<file path="src/rtl/if_fetch_unit.sv">
// if_fetch_unit: instruction fetch front-end. Issues sequential fetch
// addresses under a credit limit, buffers in-order responses with their PCs
// in a circular queue and flushes everything on a branch redirect.
// Optional build macro FETCH_PERF_EN adds the perf_fetched / perf_dropped
// saturating event counters.
module if_fetch_unit #(
    parameter int unsigned DEPTH    = 4,
    parameter logic [63:0] RESET_PC = 64'h0
) (
    input  logic        clk,
    input  logic        reset,
    output logic        imem_req_valid,
    input  logic        imem_req_ready,
    output logic [63:0] imem_req_addr,
    input  logic        imem_resp_valid,
    input  logic [31:0] imem_resp_data,
    input  logic        redirect,
    input  logic [63:0] redirect_pc,
    output logic        out_valid,
    output logic [63:0] out_pc,
    output logic [31:0] out_instruction,
    input  logic        out_ready
`ifdef FETCH_PERF_EN
    ,
    output logic [31:0] perf_fetched,
    output logic [31:0] perf_dropped
`endif
);
    localparam int unsigned CW = $clog2(DEPTH + 1);
    localparam int unsigned AW = $clog2(DEPTH);

    logic [63:0]   fetch_pc;
    logic [63:0]   resp_pc;
    logic [CW-1:0] outstanding;
    logic [CW-1:0] discard;
    logic [CW-1:0] occupancy;
    logic [AW-1:0] head;
    logic [AW-1:0] tail;
    logic [63:0]   pc_mem    [DEPTH];
    logic [31:0]   instr_mem [DEPTH];

    logic          req_fire;
    logic          push;
    logic          pop;
    logic          queue_nonempty;
    logic [CW:0]   in_flight;
    logic [CW-1:0] outstanding_after_resp;

    // Credit check, handshakes and head presentation.
    always_comb begin
        in_flight              = {1'b0, outstanding} + {1'b0, occupancy};
        imem_req_valid         = !reset && !redirect && (in_flight < (CW+1)'(DEPTH));
        req_fire               = imem_req_valid && imem_req_ready;
        queue_nonempty         = (occupancy != '0);
        out_valid              = !redirect && queue_nonempty;
        pop                    = out_valid && out_ready;
        push                   = imem_resp_valid && !redirect && (discard == '0);
        outstanding_after_resp = outstanding - CW'(imem_resp_valid);
        imem_req_addr          = fetch_pc;
        out_pc                 = queue_nonempty ? pc_mem[head]    : 64'h0;
        out_instruction        = queue_nonempty ? instr_mem[head] : 32'h0;
    end

    // PCs, counters and queue pointers; redirect overrides all other events.
    always_ff @(posedge clk) begin
        if (reset) begin
            fetch_pc    <= RESET_PC;
            resp_pc     <= RESET_PC;
            outstanding <= '0;
            discard     <= '0;
            occupancy   <= '0;
            head        <= '0;
            tail        <= '0;
        end else if (redirect) begin
            // Everything still in flight after this cycle belongs to the
            // abandoned path and must be swallowed on return.
            fetch_pc    <= redirect_pc;
            resp_pc     <= redirect_pc;
            outstanding <= outstanding_after_resp;
            discard     <= outstanding_after_resp;
            occupancy   <= '0;
            head        <= '0;
            tail        <= '0;
        end else begin
            if (req_fire) fetch_pc <= fetch_pc + 64'd4;
            if (push) begin
                resp_pc <= resp_pc + 64'd4;
                tail    <= tail + 1'b1;
            end
            if (pop) head <= head + 1'b1;
            if (imem_resp_valid && (discard != '0)) discard <= discard - 1'b1;
            outstanding <= outstanding + CW'(req_fire) - CW'(imem_resp_valid);
            occupancy   <= occupancy + CW'(push) - CW'(pop);
        end
    end

    // Queue storage; the credit limit guarantees the tail slot is free.
    always_ff @(posedge clk) begin
        if (push && !reset) begin
            pc_mem[tail]    <= resp_pc;
            instr_mem[tail] <= imem_resp_data;
        end
    end

`ifdef FETCH_PERF_EN
    logic drop;

    // A response is lost either to a pending discard or to a same-cycle redirect.
    always_comb begin
        drop = imem_resp_valid && (redirect || (discard != '0));
    end

    // Saturating pop and drop counters.
    always_ff @(posedge clk) begin
        if (reset) begin
            perf_fetched <= '0;
            perf_dropped <= '0;
        end else begin
            if (pop && (perf_fetched != '1)) perf_fetched <= perf_fetched + 32'd1;
            if (drop && (perf_dropped != '1)) perf_dropped <= perf_dropped + 32'd1;
        end
    end
`endif

endmodule

</file>
<file path="config.mk">
export PLATFORM = asap7
export DESIGN_NAME = if_fetch_unit
export DESIGN_NICKNAME = d
export VERILOG_FILES = /design/src/rtl/if_fetch_unit.sv
export SDC_FILE = /design/constraint.sdc
export NUM_CORES = 1
export LEC_CHECK = 0
export BUFFER_PORTS_ARGS = -buffer_cell BUFx4_ASAP7_75t_R
export CAP_MARGIN = 0
export CORE_MARGIN = 1
export CORE_UTILIZATION = 50
export CORNER = BC
export CTS_BUF_LIST = BUFx8_ASAP7_75t_R BUFx16f_ASAP7_75t_R
export DETAILED_ROUTE_END_ITERATION = 12
export GPL_ROUTABILITY_DRIVEN = 0
export MAX_ROUTING_LAYER = M5
export PLACE_DENSITY = 0.76
export REMOVE_ABC_BUFFERS = 1
export SYNTH_ARGS = -nofsm -noshare
export SYNTH_HDL_FRONTEND = slang
export SYNTH_SLANG_ARGS = --single-unit
export TNS_END_PERCENT = 20
</file>
<file path="constraint.sdc">
# times in ps, capacitances in fF
create_clock -name clk -period 291 [get_ports clk]
set_input_delay 58.2 -clock clk [delete_from_list [all_inputs] [get_ports clk]]
set_output_delay 58.2 -clock clk [all_outputs]
set_load 1 [all_outputs]
</file>
# Yosys cells after proc, flatten, opt, wreduce, memory -nomap -nowiden
# Memory sizes are Yosys's and may differ from the RTL's. A register that Yosys moved wholly into a read port is not among the register bits.
# Cells that the tools add are included.
dict set report op_classes {
  addsub 11
  n_lt_le_gt_ge 1
  muxes 15
  reduce_logical 18
}
# op n
set op_table {}
lappend op_table {{two-way mux 64 bit} 5}
lappend op_table {{adder 64 x 3 -> 64 bit (second input constant)} 2}
lappend op_table {{two-way mux 32 bit} 1}
lappend op_table {{logical AND 1 bit} 9}
lappend op_table {{two-way mux 3 bit} 3}
lappend op_table {{subtractor 3 x 1 -> 3 bit} 3}
lappend op_table {{two-way mux 2 bit} 4}
lappend op_table {{adder 3 x 1 -> 3 bit} 2}
lappend op_table {{nonzero test 2 bit} 3}
lappend op_table {{nonzero test 3 bit} 2}
lappend op_table {{adder 2 x 1 -> 2 bit (second input constant)} 2}
lappend op_table {{adder 3 x 3 -> 4 bit} 1}
lappend op_table {{< comparator 4 x 3 -> 1 bit (second input constant)} 1}
lappend op_table {{zero test 3 bit} 1}
lappend op_table {{subtractor 3 x 1 -> 3 bit (second input constant)} 1}
lappend op_table {{zero test 1 bit} 2}
lappend op_table {{two-way mux 1 bit} 2}
lappend op_table {{OR reduction 2 bit} 1}
dict set report totals {
  regBits 141
  ramBits 384
  in_bits 102
  output_inout_bits 162
  word_cells 54
  n_memories 2
}
# name words width rd rd_ports_with_merged_regs wr line_no
set memory_table {}
lappend memory_table {pc_mem 4 64 1 1 1 39} ;# logic [63:0] pc_mem [DEPTH];
lappend memory_table {instr_mem 4 32 1 1 1 40} ;# logic [31:0] instr_mem [DEPTH];

# Depth between registers and ports, before layout
# Gate-level depths: netlist of run 1.
dict set report logic_depth {
  word_depth 7
  ltp_mapped 12
  mapped_depth_nobuf 9
}

# Worst setup path before layout of run 1
# Ideal clock, no wire load.
dict set report synth_timing {
  path_kind {input port to flip-flop}
  startpoint {input redirect}
  endpoint {register outstanding[2]}
  setup_ps 15.0
  t_arrival_ps 292.5
  t_required_ps 276.0
  slack_ps -16.6
  stages 11
  path_buffers 2
  cell_sequence {NOR2x1 -> OA211x2 -> BUFx2 -> AND2x2 -> BUFx2 -> XNOR2x2 -> NOR2x1 -> FAx1 -> XNOR2x2 -> XNOR2x2 -> AND2x2}
}
dict set report synth_via {
  elab_chain_len 7
}
# item line_no
set synth_lines {}
lappend synth_lines {{start, declared} 17} ;# input logic redirect,
lappend synth_lines {{zero test 1 bit} 52} ;# imem_req_valid = !reset && !redirect && (in_flight < (CW+1)'(DEPTH));
lappend synth_lines {{logical AND 1 bit (2 in a row)} 52}
lappend synth_lines {{via imem_req_valid} 12} ;# output logic imem_req_valid,
lappend synth_lines {{logical AND 1 bit} 53} ;# req_fire = imem_req_valid && imem_req_ready;
lappend synth_lines {{adder 3 x 1 -> 3 bit} 92} ;# outstanding <= outstanding + CW'(req_fire) - CW'(imem_resp_valid);
lappend synth_lines {{subtractor 3 x 1 -> 3 bit} 92}
lappend synth_lines {{two-way mux 3 bit} 74} ;# end else if (redirect) begin
lappend synth_lines {{end signal, assigned} 79} ;# outstanding <= outstanding_after_resp;
lappend synth_lines {{end signal, assigned} 92}
lappend synth_lines {{end, declared} 34} ;# logic [CW-1:0] outstanding;
# The timed path passes the listed nets, and every way through them passes these cells.
# A chain may end at the register's enable or synchronous reset.

==> flow_summary.yaml, run 1 <==
layout:
  postLayoutCellArea_um2: 451
  diodes: 0
  area_growth_pct: 15.8
  drive_above_1_share: 0.414
  nets: 3494
critical_path:
  path_delay_family: "compound AO/OA/AOI/OAI gates"
  path_cells: "BUFx10 -> OA211x2 -> OA21x2 -> BUFx4"
  rrSetupSlack_ps: 7
  path_class: "reg -> out"
  path_buf_inv: 2
  slowest_delay_ps: 59
  slowest_stage: "OA211x2"
  critPathMaxFanout: 65
  critPathLaunchType: "flip-flop"
  worstPathRequired_ps: 233
  endpoint_kind: "output pin"
  cp.arrival_ps: 291
min_path:
  hp-class: "in -> reg"
pwr:
  peakVddDrop_uv: 8330
  p_per_area_nw_per_um2: 17600
  finalPower_mw: 7.94
  power.leakage_nw: 344
grt:
  grt_max_degree: 66
  grt_first_pass_wirelength_mm: 15.5
  grt_pass1_vias: 27100
  gr-usage-m3: 0.279
  grt_use_m4: 0.0344
  grt_overflow: 0
  use_m2: 0.321
  grt-busiest-layer: "M2"
  grtUsageTotal: 0.176
routing:
  drtPass1Iterations: 4
  vias_per_cell: 8.17
  drc: 0
  initialDrtViolationCount: 746
  num_vias: 30000
  wl_per_cell_um: 2.86
  routed_wl_mm: 10.5
  detail-route-antenna-nets: 0
sta:
  hold_viol_final: 0
  setup_ws_ps: -57.9
  max_freq_mhz: 2870
  tns_ps: -3131
  relSlewSlack: 0.597
  slew_violations: 0
  period_share: 1.20
  fin_worst_skew_ps: 8.81
  hold_slack_ps: 4.61
  setup_violations: 96
  min_period_ps: 349
  rsz0062_at_grt: "yes"
  worst_pin_slew_ps: 129
status:
  outcome: "complete, but fails checks"
  violations: "negative setup slack"
yosys:
  synthMostInstantiatedCell: "DFFHQNx1"
  synth_commonest_cells: "DFFHQNx1, NAND2x1, OA21x2"
  syn_area_um2: 390
  synth.avg_cell_area_um2: 0.125
  async_flop_share: 0
  yosysTopAreaCellShare: 0.393
  synth_seq_area_share: 0.393
  netlist_instances: 3124
  synth_cell_type_count: 38
  synth_seq_cells: 525
  yosys_warnings: 1
  synth_top_cell_by_area: "DFFHQNx1"
  yosys-top-cells-area: "DFFHQNx1, NAND2x1, OA21x2, OA211x2, BUFx2"
  synth_ff_type: "DFFHQNx1"
job:
  cap_violations: 0
floorplanning:
  initial_utilization: 0.503
  die_y_um: 29.9
  num_rows: 103
  dieArea_um2: 895
  io_pins: 264
  core_area_um2: 775
  die_x_um: 29.9
clock_network:
  h-tree-depth: 1
  cts_tree: "done"
  clock_sinks: 525
  numCtsBuffers: 28
  clock_path_buffers: 3
  clock_latency_ps: 79
  clk_pin_slew_ps: 16
  cts_root_buf: "BUFx8"
placement:
  hpwl_mm: 7.25
  pre_cts_slack_ps: 15.0
  place_area_um2: 422
  numPortBuffers: 263
metal layers:
layer | part of all wire | routed length [um] | vias to the layer above
M4 | 0.13 | 1380 | 245
M3 | 0.49 | 5100 | 2310
M5 | 0.024 | 248 | 0
M2 | 0.36 | 3770 | 16400
M7 | 0 | 0 | -
M1 | - | - | 11100
M6 | 0 | 0 | 0
cells in the final DEF, fill, tap and decap left out, types with 4 or more instances in the layout:
master    instances
BUFx24            4
NAND2x2          21
OR3x1            86
AO32x1           42
INVx2             9
OAI21x1          51
OR2x2            25
AO21x1          171
BUFx3           112
BUFx4f           12
OR3x2             4
NOR3x1            8
AO22x1           10
BUFx2            36
INVx5             5
NAND2x1         406
AND2x2          198
NAND3x1           4
XNOR2x2          28
INVx1           292
BUFx6f           71
OA21x2          329
DFFHQNx1        521
OR5x1            21
AND4x1           10
OAI22x1          10
NOR2x1          111
BUFx4           238
BUFx16f          37
AND3x1           35
BUFx8             8
XOR2x2            7
AOI21x1         127
BUFx12f          27
OA211x2         206
OR4x1            82
AO221x1           6
OR4x2             7
timing repair:
action                                 CTS  global route
endpoints found under the hold margin   63             0
setup buffers                           18             7
hold buffers                            36             0
pin swaps                               28            55
gates resized for setup                100            59
setup endpoints to repair               97            98
cloned                                  22            11
registers in the layout (all words and copies together) (netlist names), named ones only:
register / count
pc_mem: 256
instr_mem: 128
imem_req_addr: 64
resp_pc: 62
discard: 3
occupancy: 3
outstanding: 3
head: 2
tail: 2
kinds of logic after synthesis:
| family | count (synthesis) | synth area share |
|---|---|---|
| simple gates | 1029 | 0.239 |
| xor+xnor | 35 | 0.0144 |
| flops | 525 | 0.393 |
| fa+ha+maj | 2 | 0.00105 |
| compound gates | 963 | 0.267 |
| buf+inv | 570 | 0.0854 |
worst paths after layout:
kind | startpoint | to | depth (start not counted)
worst max register to register | imem_req_addr[16] | imem_req_addr[50] | 6
worst min-delay path | redirect_pc[63] | imem_req_addr[63] | 2
worst min register to register | pc_mem[0][5] | pc_mem[0][5] | 1
worst max-delay path | flip-flop | out_pc[9] | 4
power by group:
group | switching [mW] | internal, mW | leakage, nW | total, mW
Combinational | 0.711 | 1.16 | 251 | 1.87
Clock | 1.02 | 1.01 | 11.1 | 2.04
Sequential | 0.474 | 3.57 | 82.1 | 4.04
area by class of cell:
class	instances	area [um^2]
clock inverter	18	1.69
timing repair buffer	513	60.9
multi-input combinational	2029	205
tap	258	7.52
clock buffer	34	10.0
fill	3838	324
sequential	525	153
inverter	293	12.9
per-stage QoR:
| stage | cells | util |
|---|---|---|
| 2_1_floorplan | 2847 | - |
| 3_3_place_gp | 3525 | 0.544 |
| 3_5_place_dp | 3525 | 0.544 |
| 4_1_cts | 3653 | 0.575 |
| 5_1_grt | 3670 | 0.582 |
| 6_report | 3670 | 0.582 |
(Power assumes the default switching activity.)
==> run 2: changes to the inputs <==
--- a/config.mk
+++ b/config.mk
@@ -19,4 +19,3 @@
 export SYNTH_ARGS = -nofsm -noshare
 export SYNTH_HDL_FRONTEND = slang
 export SYNTH_SLANG_ARGS = --single-unit
-export TNS_END_PERCENT = 20
==> run 2 against run 1 <==
- the flow still finishes with violations (negative setup slack)
- sequential share of layout area fell by 0.20 points
- first-iteration DRC count rose by 6.4%
- non-clock buffer count fell by 2
- fmax rose by 9.6%
- sequential power barely moved
- worst hold slack got worse by 0.65 ps
- utilization rose by 0.34 points
- cell area rose by 0.58%
- critical endpoint is now out_pc[52]
- largest cell class unchanged
- highest routed layer unchanged
==> flow_summary.yaml, run 2 (synthesis results as in run 1) <==
status:
  outcome: "complete, but fails checks"
  violations: "negative setup slack"
sta:
  fin_worst_skew_ps: 8.22
  setup_ws_ps: -27.4
  period_share: 1.09
  max_freq_mhz: 3140
  rsz0062_at_grt: "yes"
  relSlewSlack: 0.713
  hold_viol_final: 0
  setup_violations: 96
  worst_pin_slew_ps: 91.9
  slew_violations: 0
  min_period_ps: 318
clock_network:
  clock_latency_ps: 78
  cts_root_buf: "BUFx8"
  clock_sinks: 525
  h-tree-depth: 1
  clock_path_buffers: 3
  numCtsBuffers: 28
  clk_pin_slew_ps: 16
  cts_tree: "done"
critical_path:
  path_class: "reg -> out"
  endpoint_kind: "output pin"
  cp.arrival_ps: 260
  worstPathRequired_ps: 233
  path_delay_family: "buffers and inverters"
  critPathMaxFanout: 18
  slowest_delay_ps: 54
  path_buf_inv: 3
  path_cells: "BUFx6f -> BUFx24 -> OA211x2 -> OA21x2 -> BUFx4"
  slowest_stage: "DFFHQNx3"
  critPathLaunchType: "flip-flop"
layout:
  drive_above_1_share: 0.420
  fillCellCount: 3807
  multi_input_area_um2: 206
  layout_commonest_cell: "DFFHQNx1"
  area_growth_pct: 16.4
  final-seq-area_um2: 153
  fin_util: 0.586
  largest_reg_flops: 256
  largest_register: "pc_mem"
  diodes: 0
  nets: 3492
  final_cell_mix: "DFFHQNx1, NAND2x1, OA21x2"
routing:
  drc: 0
  wl_per_cell_um: 2.87
  num_vias: 30100
  vias_per_cell: 8.21
  drtPass1Iterations: 4
  initialDrtViolationCount: 794
  routed_wl_mm: 10.5
  detail-route-antenna-nets: 0
floorplanning:
  die_y_um: 29.9
  io_pins: 264
  initial_utilization: 0.503
  dieArea_um2: 895
  die_x_um: 29.9
  num_rows: 103
  core_area_um2: 775
pwr:
  power.leakage_nw: 348
  peakVddDrop_uv: 8390
  finalPower_mw: 8.00
  p_per_area_nw_per_um2: 17600
grt:
  grtUsageTotal: 0.176
  grt_max_degree: 66
  grt_overflow: 0
  grt_first_pass_wirelength_mm: 15.5
  grt_pass1_vias: 27100
job:
  cap_violations: 0
placement:
  hpwl_mm: 7.25
  numPortBuffers: 263
  pre_cts_slack_ps: 15.0
min_path:
  hp-class: "in -> reg"
-- run 2: power by group --
| part | switching, mW | total, mW | internal [mW] |
|---|---|---|---|
| logic | 0.715 | 1.90 | 1.19 |
| clock network | 1.03 | 2.04 | 1.01 |
| registers | 0.493 | 4.06 | 3.57 |
| total | 2.23 | 8.00 | 5.77 |
-- run 2: final timing paths --
check | from | endpoint | slack, ps | cells past startpoint
worst max-delay path | flip-flop | out_pc[52] | -27 | 5
worst min-delay path | redirect_pc[11] | resp_pc[11] | 4 | 3
worst max register to register | imem_req_addr[16] | imem_req_addr[50] | 8 | 6
worst min register to register | pc_mem[1][12] | pc_mem[1][12] | 38 | 1
-- run 2: stage by stage --
step                      hold slack (ps)  TNS [ps]  std cells  area, um^2
after detailed placement             37.6         0       3525         422
after floorplan                      36.5   -162438       2847         369
after global routing                0.410     -2626       3668         454
after CTS                           0.442     -1800       3653         446
after global placement               37.2         0       3525         422
final                                3.96     -1827       3668         454
-- run 2: per-layer routing --
metal	GRT usage	routed length, um	up-vias
M1	-	-	11100
M2	0.320	3800	16500
M3	0.279	5100	2299
M4	0.0348	1370	263
M5	0.0209	248	0
M6	-	0	0
M7	-	0	-
-- run 2: layout make-up --
cell class                      instances  area share
Sequential cell                       525       0.338
Clock buffer                           34      0.0221
Inverter                              293      0.0285
Tap cell                              258      0.0166
Multi-Input combinational cell       2029       0.454
Clock inverter                         18     0.00373
Timing Repair Buffer                  511       0.137
-- run 2: worst reg2reg max path, delay by kind of cell (launching register included) --
family	cells	stage delay, ps
DFF	1	41
AOI/OAI and AO/OA	2	55
and+or+nand+nor	4	180
-- run 2: repair_timing --
item                       4_1_cts  5_1_grt
hold endpoints to repair        63        0
pin swaps                       28      102
setup endpoints to repair       97       98
hold buffers                    36        0
setup buffers                   18        4
cloned                          22       12
resized for setup              108      150
==> run 3: changes to the inputs <==
--- a/config.mk
+++ b/config.mk
@@ -8,13 +8,13 @@
 export BUFFER_PORTS_ARGS = -buffer_cell BUFx4_ASAP7_75t_R
 export CAP_MARGIN = 0
 export CORE_MARGIN = 1
-export CORE_UTILIZATION = 50
+export CORE_UTILIZATION = 54
 export CORNER = BC
 export CTS_BUF_LIST = BUFx8_ASAP7_75t_R BUFx16f_ASAP7_75t_R
 export DETAILED_ROUTE_END_ITERATION = 12
 export GPL_ROUTABILITY_DRIVEN = 0
 export MAX_ROUTING_LAYER = M5
-export PLACE_DENSITY = 0.76
+export PLACE_DENSITY = 0.81
 export REMOVE_ABC_BUFFERS = 1
 export SYNTH_ARGS = -nofsm -noshare
 export SYNTH_HDL_FRONTEND = slang
==> run 3 against run 2 <==
- the flow still finishes with violations (negative setup slack)
- critical endpoint is now out_pc[32]
- largest cell class unchanged
- cell area is 0.95% higher
- power is 1.3% lower
- clock power is 7% lower
- clock-buffer cell count is 2 lower
- utilization is 5.3 points higher
- highest routed layer unchanged
- sequential share of layout area is 0.32 points lower
==> flow_summary.yaml, run 3 (synthesis results as in run 1) <==
floorplanning:
  dieArea_um2: 833
  die_y_um: 28.9
  io_pins: 264
  die_x_um: 28.9
  initial_utilization: 0.543
  num_rows: 99
  core_area_um2: 717
layout:
  diodes: 0
  final_cell_mix: "DFFHQNx1, NAND2x1, OA21x2"
  fin_util: 0.639
  area_growth_pct: 17.6
  largest_reg_flops: 256
  fillCellCount: 3398
  layout_commonest_cell: "DFFHQNx1"
  stdcell_count: 3675
  largest_register: "pc_mem"
  drive_above_1_share: 0.427
  nets: 3515
routing:
  routedLengthm2_mm: 3.54
  detail-route-antenna-nets: 0
  drc: 0
  num_vias: 30500
  m3RoutedLength_mm: 5.20
  m4_length_mm: 1.60
  drtPass1Iterations: 4
  initialDrtViolationCount: 693
  vias_per_cell: 8.30
  routed_wl_mm: 10.6
  wl_per_cell_um: 2.89
critical_path:
  critPathLaunchType: "flip-flop"
  critPathMaxFanout: 6
  worstPathRequired_ps: 233
  endpoint_kind: "output pin"
  path_class: "reg -> out"
  cp.arrival_ps: 264
pwr:
  pwr-share-clk: 0.240
  combPwrFrac: 0.245
  intPower_mw: 5.69
  p_per_area_nw_per_um2: 17200
  peakVddDrop_uv: 10600
  power.switching_mw: 2.20
  switching_share: 0.279
  power.leakage_nw: 360
  seqPwrFrac: 0.515
sta:
  setup_ws_ps: -31.0
  fin_worst_skew_ps: 9.76
  setup_violations: 96
  worst_pin_slew_ps: 147
  hold_slack_ps: 4.14
  relSlewSlack: 0.541
  slew_violations: 0
  hold_viol_final: 0
  max_freq_mhz: 3110
  period_share: 1.11
  rsz0062_at_grt: "yes"
  min_period_ps: 322
clock_network:
  clock_sinks: 525
  clk_pin_slew_ps: 15
  h-tree-depth: 1
  cts_root_buf: "BUFx8"
  cts_tree: "done"
  clock_latency_ps: 78
  clock_path_buffers: 3
  numCtsBuffers: 27
placement:
  numPortBuffers: 263
  hpwl_mm: 7.19
  dp.cells: 3529
job:
  cap_violations: 0
status:
  outcome: "complete, but fails checks"
  violations: "negative setup slack"
grt:
  grt_pass1_vias: 27200
  grt_overflow: 0
  grt_max_degree: 97
  grt_first_pass_wirelength_mm: 15.2
  grtUsageTotal: 0.186
min_path:
  hp-class: "in -> reg"
-- run 3: path summary, 6_finish.rpt --
path / depth (start not counted) / slack [ps] / start / end
worst max-delay path: 7 / -31 / flip-flop / out_pc[32]
worst min-delay path: 2 / 4 / redirect_pc[63] / imem_req_addr[63]
worst max register to register: 7 / 20 / resp_pc[18] / resp_pc[43]
worst min register to register: 1 / 37 / pc_mem[0][34] / pc_mem[0][34]
-- run 3: per-layer routing --
layer / global-route usage / up-vias / part of all wire
M1: - / 11100 / -
M4: 0.0434 / 293 / 0.15
M3: 0.299 / 2517 / 0.49
M2: 0.326 / 16600 / 0.33
M6: - / 0 / 0
M7: - / - / 0
M5: 0.0256 / 0 / 0.028
-- run 3: area by class of cell --
class                           count  area [um^2]  area share
Tap cell                          248         7.23      0.0158
Timing Repair inverter              1       0.0729    0.000159
Sequential cell                   525          153       0.334
Timing Repair Buffer              534         67.3       0.147
Multi-Input combinational cell   2029          207       0.452
Inverter                          293         12.9      0.0282
Clock buffer                       32         9.24      0.0202
Clock inverter                     13         1.15     0.00251
-- run 3: repair_timing --
action                                  CTS  global route
hold buffers                             26             1
setup buffers                             8            17
endpoints found under the setup margin   97            98
resized for setup                       193           184
cloned                                   29            20
endpoints found under the hold margin    47             1
pin swaps                                81           142
-- run 3: critical path: stages (launching register included) --
cell      delay, ps
DFFHQNx3         55
BUFx6f           22
BUFx12f          16
BUFx12f          22
NAND2x1           7
OA211x2          20
OA21x2           18
BUFx6f           13
-- run 3: per-stage QoR --
step	area, um^2	power [mW]	setup TNS, ps	setup WS (ps)
global placement	423	5.88	0	8.48
CTS	446	7.78	-1977	-24.1
detailed placement	423	5.92	0	9.40
global route	458	8.05	-2796	-36.5
floorplan	369	5.58	-162438	-770
finish	458	7.90	-1979	-31.0
-- run 3: power by group through the flow --
stage | Sequential, mW | Clock [mW] | Combinational, mW
after floorplan | 4.10 | 0 | 1.48
after global placement | 4.10 | 0 | 1.78
after detailed placement | 4.11 | 0 | 1.81
after CTS | 4.04 | 1.88 | 1.86
after global routing | 4.09 | 1.95 | 2.01
final | 4.07 | 1.90 | 1.93
